--- config.mk ---
export PLATFORM = asap7
export DESIGN_NAME = seq_multiplier
export DESIGN_NICKNAME = d
export VERILOG_FILES = /design/src/rtl/seq_multiplier_pkg.sv /design/src/rtl/seq_multiplier_shift_add_step.sv /design/src/rtl/seq_multiplier.sv
export SDC_FILE = /design/constraint.sdc
export NUM_CORES = 1
export LEC_CHECK = 0
export BUFFER_PORTS_ARGS = -buffer_cell BUFx2_ASAP7_75t_R
export CAP_MARGIN = 40
export CORE_MARGIN = 1.2
export CORE_UTILIZATION = 35
export CORNER = BC
export DETAILED_ROUTE_END_ITERATION = 12
export MAX_ROUTING_LAYER = M5
export PLACE_DENSITY = 0.6
export SKIP_LAST_GASP = 1
export SLEW_MARGIN = 40
export SYNTH_ARGS = -nofsm -noshare
export SYNTH_HDL_FRONTEND = slang
export SYNTH_SLANG_ARGS = --single-unit
export TNS_END_PERCENT = 100
--- constraint.sdc ---
# times in ps, capacitances in fF
create_clock -name clk -period 490 [get_ports clk]
set_clock_uncertainty 10 [all_clocks]
set_input_delay 49 -clock clk [delete_from_list [all_inputs] [get_ports clk]]
set_output_delay 49 -clock clk [all_outputs]
set_load 1 [all_outputs]
--- src/rtl/seq_multiplier_pkg.sv ---
// Shared types and helpers for the sequential shift-add multiplier.
package seq_multiplier_pkg;

  typedef enum logic [1:0] {
    ST_IDLE = 2'd0,
    ST_CALC = 2'd1,
    ST_DONE = 2'd2
  } state_t;

  // Counter must reach WIDTH itself, hence the +1.
  function automatic int unsigned cnt_w(input int unsigned width);
    return $clog2(width + 1);
  endfunction

endpackage

--- src/rtl/seq_multiplier_shift_add_step.sv ---
// One radix-2 partial-product step: acc + (lsb ? mcand << count : 0).
module shift_add_step
  import seq_multiplier_pkg::*;
#(
  parameter int unsigned WIDTH = 8
) (
  input  logic [2*WIDTH-1:0]        i_acc,
  input  logic [WIDTH-1:0]          i_mcand,
  input  logic                      i_mplier_lsb,
  input  logic [cnt_w(WIDTH)-1:0]   i_count,
  output logic [2*WIDTH-1:0]        o_acc
);

  logic [2*WIDTH-1:0] w_addend;

  always_comb begin
    w_addend = '0;
    if (i_mplier_lsb) begin
      w_addend = {{WIDTH{1'b0}}, i_mcand} << i_count;
    end
    o_acc = i_acc + w_addend;
  end

endmodule

--- src/rtl/seq_multiplier.sv ---
// Sequential radix-2 shift-add multiplier with optional signed mode and
// start/busy/done handshake; one partial product per clock.
module seq_multiplier
  import seq_multiplier_pkg::*;
#(
  parameter int unsigned WIDTH     = 8,
  parameter bit          SIGNED_EN = 1'b1
) (
  input  logic                 clk,
  input  logic                 rst_n,
  input  logic                 start,
  input  logic                 signed_mode,
  input  logic [WIDTH-1:0]     a,
  input  logic [WIDTH-1:0]     b,
  output logic                 busy,
  output logic                 done,
  output logic [2*WIDTH-1:0]   product
);

  localparam int unsigned CNT_W = cnt_w(WIDTH);

  state_t               r_state;
  state_t               w_next_state;
  logic [WIDTH-1:0]     r_mcand;
  logic [WIDTH-1:0]     r_mplier;
  logic                 r_neg;
  logic [2*WIDTH-1:0]   r_acc;
  logic [CNT_W-1:0]     r_count;
  logic [2*WIDTH-1:0]   r_product;

  logic                 w_signed_op;
  logic [WIDTH-1:0]     w_a_mag;
  logic [WIDTH-1:0]     w_b_mag;
  logic                 w_count_last;
  logic [2*WIDTH-1:0]   w_next_acc;
  logic [2*WIDTH-1:0]   w_result;

  // Magnitude of the most negative value wraps to itself, which is correct as unsigned.
  always_comb begin
    w_signed_op  = signed_mode & SIGNED_EN;
    w_a_mag      = (w_signed_op && a[WIDTH-1]) ? -a : a;
    w_b_mag      = (w_signed_op && b[WIDTH-1]) ? -b : b;
    w_count_last = (r_count == CNT_W'(WIDTH));
    w_result     = r_neg ? -r_acc : r_acc;
  end

  shift_add_step #(
    .WIDTH (WIDTH)
  ) u_step (
    .i_acc        (r_acc),
    .i_mcand      (r_mcand),
    .i_mplier_lsb (r_mplier[0]),
    .i_count      (r_count),
    .o_acc        (w_next_acc)
  );

  always_ff @(posedge clk) begin
    if (!rst_n) begin
      r_state <= ST_IDLE;
    end else begin
      r_state <= w_next_state;
    end
  end

  always_comb begin
    w_next_state = ST_IDLE;
    case (r_state)
      ST_IDLE: w_next_state = start ? ST_CALC : ST_IDLE;
      ST_CALC: w_next_state = w_count_last ? ST_DONE : ST_CALC;
      ST_DONE: w_next_state = ST_IDLE;
      default: w_next_state = ST_IDLE;
    endcase
  end

  always_comb begin
    busy = (r_state == ST_CALC) || (r_state == ST_DONE);
    done = (r_state == ST_DONE);
  end

  // The CALC cycle with count==WIDTH only resolves the sign, giving the WIDTH+2 cadence.
  always_ff @(posedge clk) begin
    if (!rst_n) begin
      r_mcand   <= '0;
      r_mplier  <= '0;
      r_neg     <= 1'b0;
      r_acc     <= '0;
      r_count   <= '0;
      r_product <= '0;
    end else begin
      case (r_state)
        ST_IDLE: begin
          if (start) begin
            r_mcand  <= w_a_mag;
            r_mplier <= w_b_mag;
            r_neg    <= w_signed_op & (a[WIDTH-1] ^ b[WIDTH-1]);
            r_acc    <= '0;
            r_count  <= '0;
          end
        end
        ST_CALC: begin
          if (!w_count_last) begin
            r_acc    <= w_next_acc;
            r_mplier <= r_mplier >> 1;
            r_count  <= r_count + 1'b1;
          end else begin
            r_product <= w_result;
          end
        end
        default: ;
      endcase
    end
  end

  assign product = r_product;

endmodule

==> results.json, run 1 <==
{
  "status": "completed",
  "path_clk_slew_ps": 23,
  "diodes": 0,
  "criticalPathCategory": "reg -> reg",
  "end_kind": "flop",
  "period_minus_slack_ps": 391,
  "cts_root_buffer": "BUFx4",
  "synth.distinct_cells": 40,
  "dr.pass1.iters": 4,
  "dieArea_um2": 257,
  "wl_um": 1210,
  "min-delay-path-class": "in -> reg",
  "clkLatencyLatePin_ps": 46,
  "cts_hold_buf": 0,
  "core-area_um2": 179,
  "hold_viol": 0,
  "routed-wl-m4_um": 66,
  "power_density_nw_per_um2": 5330,
  "cp.arrival_ps": 428,
  "synth.area.top_cells": "DFFHQNx1, OA211x2, OA21x2, AND3x1, XNOR2x2",
  "post_drt_wl_per_cell_um": 1.85,
  "dp_hpwl_um": 933,
  "grt_pass1_vias": 4120,
  "drt_iter0_drc": 145,
  "slew_violations": 0,
  "cts_resized": 0,
  "cts_sinks": 55,
  "setup_ws_ps": 98.5,
  "syn_avg_cell_area_um2": 0.119,
  "gp_congestion": 0.603,
  "numCtsBuffers": 5,
  "die_h_um": 16.0,
  "yosys_warnings": 1,
  "htreeDepth": 2,
  "postRouteAntennaNets": 0,
  "grt_pass1_wl_um": 1970,
  "vdd_ir_drop_max_v": 0.00128,
  "cts_setup_buffers": 0,
  "finalCritPeriodShare": 0.799,
  "vias": 4647,
  "nets": 573,
  "place_worst_setup_slack_ps": 96.8,
  "tritoncts": "built",
  "die_w_um": 16.0,
  "avgViaCountPerCell": 7.13,
  "power.leakage_nw": 47.4,
  "netlist_area_um2": 65.1,
  "timing.fmax_mhz": 2550,
  "maxCapViolCount": 0,
  "tns_ps": 0,
  "synth_ff_type": "DFFHQNx1",
  "syn-num-nets": 566,
  "async_reset_ff_frac": 0,
  "wl_m3_um": 560,
  "yosysTopAreaCellShare": 0.246,
  "grt_max_degree": 53,
  "rows": 49,
  "rsz0062_at_grt": "false",
  "syn_inst": 546,
  "drc": 0,
  "synthToLayoutAreaGrowth_pct": 5.11,
  "port_buffers": 37,
  "tightest_slew_ps": 170,
  "track_usage": 0.0731,
  "ys_seq_area_frac": 0.246,
  "grt_overflow": 0,
  "synth_top_area_cell": "DFFHQNx1",
  "synth_seq_cells": 55,
  "crit_required_ps": 527,
  "relSlewSlack": 0.468,
  "start_util": 0.363,
  "cp-start-kind": "flop",
  "drive_gt1_frac": 0.428,
  "cts_buffer_depth": 2,
  "worst-path-max-fanout": 27,
  "synth_most_common_cell": "DFFHQNx1",
  "setup_violations": 0,
  "drt-m2-wl_um": 564,
  "ys_top_cells_by_count": "DFFHQNx1, INVx1, OA211x2, AND3x1",
  "num_io_pins": 38
}
[where the power goes]
group / switching [W] / leakage [nW] / internal [W] / total (W)
clock: 0.0000561 / 0.593 / 0.0000340 / 0.0000901
combinational: 0.0000456 / 37.8 / 0.0000442 / 0.0000899
sequential: 0.00000875 / 9.01 / 0.000176 / 0.000185
[layer usage]
layer	track usage	vias to the layer above	share of wire
M3	0.110	178	0.46
M4	0.0127	16	0.055
M2	0.141	2531	0.47
M1	-	1922	-
M6	-	0	0
M5	0.00861	0	0.012
M7	-	-	0
[flip-flops by register name (all words and copies together) (netlist names)]
name and flops:
r_neg 1, r_acc 16, r_state 2, product 16
r_count 4, r_mcand 8, r_mplier 8
[logic make-up after synthesis]
group                    Yosys count  share of synthesized area
AND/OR/NAND/NOR                  188                      0.262
AO/OA/AOI/OAI                    167                      0.298
buffers and inverters             90                     0.0826
flip-flops                        55                      0.246
XOR/XNOR                          40                     0.0992
adder cells (fa/ha/maj)            6                     0.0121
[worst paths after layout]
check | start | end | slack [ps] | cells past startpoint
setup / recovery | r_count[1] | r_acc[12] | 99 | 10
hold / removal | b[7] | r_mplier[7] | 27 | 3
setup reg to reg | r_count[1] | r_acc[12] | 99 | 10
hold reg to reg | product[6] | product[6] | 42 | 2
[critical path, stage by stage (launching register included)]
cell and delay [ps]:
DFFHQNx1 92, OA211x2 62, AO221x2 32, AND2x2 19, XNOR2x1 18, AO32x1 32
AO221x1 27, AND4x2 20, OR3x1 26, OA211x2 28, AO221x1 22
[area by class of cell]
| cell class | instances | area (um2) |
|---|---|---|
| Fill cell | 898 | 111 |
| Multi-Input combinational cell | 401 | 43.7 |
| Sequential cell | 55 | 16.0 |
| Tap cell | 98 | 2.86 |
| Timing Repair Buffer | 37 | 2.70 |
| Inverter | 53 | 2.35 |
| Clock buffer | 7 | 0.700 |
| Clock inverter | 1 | 0.102 |
[per-stage QoR]
step / cell area (um2) / total power (W) / hold WS, ps / instances / util
floorplan: 65.1 / 0.000272 / 40.4 / 546 / -
global placement: 67.6 / 0.000280 / 41.3 / 644 / 0.377
detailed placement: 67.6 / 0.000282 / 41.4 / 644 / 0.377
CTS: 68.4 / 0.000367 / 26.0 / 652 / 0.382
global route: 68.4 / 0.000376 / 26.1 / 652 / 0.382
finish: 68.4 / 0.000365 / 27.2 / 652 / 0.382
[cells in the final DEF, fill, tap and decap left out, types with 3 or more instances in the layout]
cell type and count:
DFFHQNx1 55, INVx1 51, OA211x2 51, BUFx2 38
AND3x1 37, AND2x2 35, OR3x1 35, OA21x2 33
NAND2x1 32, AO21x1 31, NOR2x1 20, XNOR2x2 20
XOR2x2 17, OAI21x1 16, OR2x2 15, AO32x1 8
MAJx2 6, AOI21x1 6, AND4x1 5, BUFx4 5
NOR3x1 4, XNOR2x1 3, AO221x1 3, OAI22x1 3
AO22x1 3
Note: power is estimated with default switching activity, not from simulation.
==> inputs of run 2 (changes only) <==
Clock period 490 ps to 390 ps, I/O delays scaled along.
==> results.json, run 2 (synthesis gave the netlist of run 1 again) <==
{
  "status": "completed",
  "die_h_um": 16.0,
  "wl_um": 1250,
  "power_density_nw_per_um2": 6640,
  "final_cell_mix": "DFFHQNx1, INVx1, OA211x2, BUFx2, AND3x1",
  "grt_pass1_wl_um": 2050,
  "cts_resized": 0,
  "diodes": 0,
  "rows": 49,
  "dp_hpwl_um": 979,
  "vias": 4658,
  "cp-start-kind": "flop",
  "drt_iter0_drc": 110,
  "dieArea_um2": 257,
  "numCtsBuffers": 5,
  "htreeDepth": 2,
  "regArea_um2": 16.0,
  "track_usage": 0.0760,
  "criticalPathCategory": "reg -> reg",
  "tns_ps": 0,
  "timing.critical_path.buf_inv": 1,
  "gp_congestion": 0.626,
  "die_w_um": 16.0,
  "cts_buffer_depth": 2,
  "vdd_ir_drop_max_v": 0.00180,
  "power_w": 0.000462,
  "wl_m3_um": 599,
  "slew_violations": 0,
  "clkLatencyLatePin_ps": 46,
  "cp_slowest_cell": "DFFHQNx1",
  "power.leakage_nw": 48.9,
  "start_util": 0.363,
  "avgViaCountPerCell": 7.00,
  "grt_pass1_vias": 4305,
  "fillers": 877,
  "grt_max_degree": 52,
  "drt-m2-wl_um": 559,
  "end_kind": "flop",
  "nets": 586,
  "min-delay-path-class": "in -> reg",
  "rsz0062_at_grt": "false",
  "tightest_slew_ps": 172,
  "core-area_um2": 179,
  "cts_setup_buffers": 0,
  "path_delay_family": "compound AO/OA/AOI/OAI gates",
  "cp.arrival_ps": 392,
  "finalCritPeriodShare": 0.914,
  "postRouteAntennaNets": 0,
  "port_buffers": 37,
  "cpPeakStageDelay_ps": 62,
  "relSlewSlack": 0.463,
  "maxCapViolCount": 0,
  "post_drt_wl_per_cell_um": 1.88,
  "drc": 0,
  "synthToLayoutAreaGrowth_pct": 6.85,
  "routed-wl-m4_um": 75,
  "hold_viol": 0,
  "dr.pass1.iters": 3,
  "cp_cell_sequence": "INVx2 -> OA211x2 -> OA21x2 -> XNOR2x1 -> AO32x1 -> AO32x1 -> AO221x1 -> AND4x2 -> OR3x1 -> OA211x2 -> AO221x1",
  "num_io_pins": 38,
  "crit_required_ps": 425,
  "tritoncts": "built",
  "multi_input_area_um2": 43.7,
  "drive_gt1_frac": 0.441,
  "setup_violations": 0,
  "grt_overflow": 0,
  "final_common_cell": "DFFHQNx1",
  "cts_root_buffer": "BUFx4",
  "cts_hold_buf": 0,
  "cts_sinks": 55,
  "timing.fmax_mhz": 2810,
  "path_clk_slew_ps": 23,
  "worst-path-max-fanout": 12,
  "period_minus_slack_ps": 356
}
## run 2: tightest hold or removal path, cell delays in order
cell	delay, ps
BUFx2	11
INVx1	20
AOI211x1	11
## run 2: metal layers
metal | track usage | up-vias | part of all wire
M7 | - | - | 0
M1 | - | 1947 | -
M5 | 0.00752 | 0 | 0.0096
M2 | 0.144 | 2527 | 0.45
M6 | - | 0 | 0
M4 | 0.0125 | 13 | 0.060
M3 | 0.118 | 171 | 0.48
## run 2: worst paths after layout
| kind | end | slack [ps] | depth (start not counted) | start |
|---|---|---|---|---|
| max reg2reg | r_acc[12] | 34 | 11 | r_count[0] |
| min | r_mplier[0] | 14 | 3 | rst_n |
| max | r_acc[12] | 34 | 11 | r_count[0] |
| min reg2reg | product[3] | 42 | 2 | product[3] |
## run 2: power by group
group          switching (W)  internal [W]  leakage (nW)
sequential        0.00000885      0.000221          9.01
combinational      0.0000604     0.0000578          39.3
clock              0.0000711     0.0000428         0.593
## run 2: final cells by class
type / count / share of cell area
Multi-Input combinational cell: 401 / 0.628
Sequential cell: 55 / 0.231
Timing Repair Buffer: 50 / 0.0551
Tap cell: 98 / 0.0411
Inverter: 53 / 0.0337
Clock buffer: 7 / 0.0101
Clock inverter: 1 / 0.00147
## run 2: metrics by stage
stage / cells / utilization / setup slack (ps) / cell area [um2] / hold WS, ps
floorplan: 546 / - / 68.5 / 65.1 / 40.4
global placement: 657 / 0.384 / 38.5 / 68.8 / 41.2
detailed placement: 657 / 0.384 / 33.5 / 68.8 / 41.3
CTS: 665 / 0.388 / 36.6 / 69.6 / 13.5
global route: 665 / 0.388 / 25.2 / 69.6 / 16.2
finish: 665 / 0.388 / 33.5 / 69.6 / 13.5
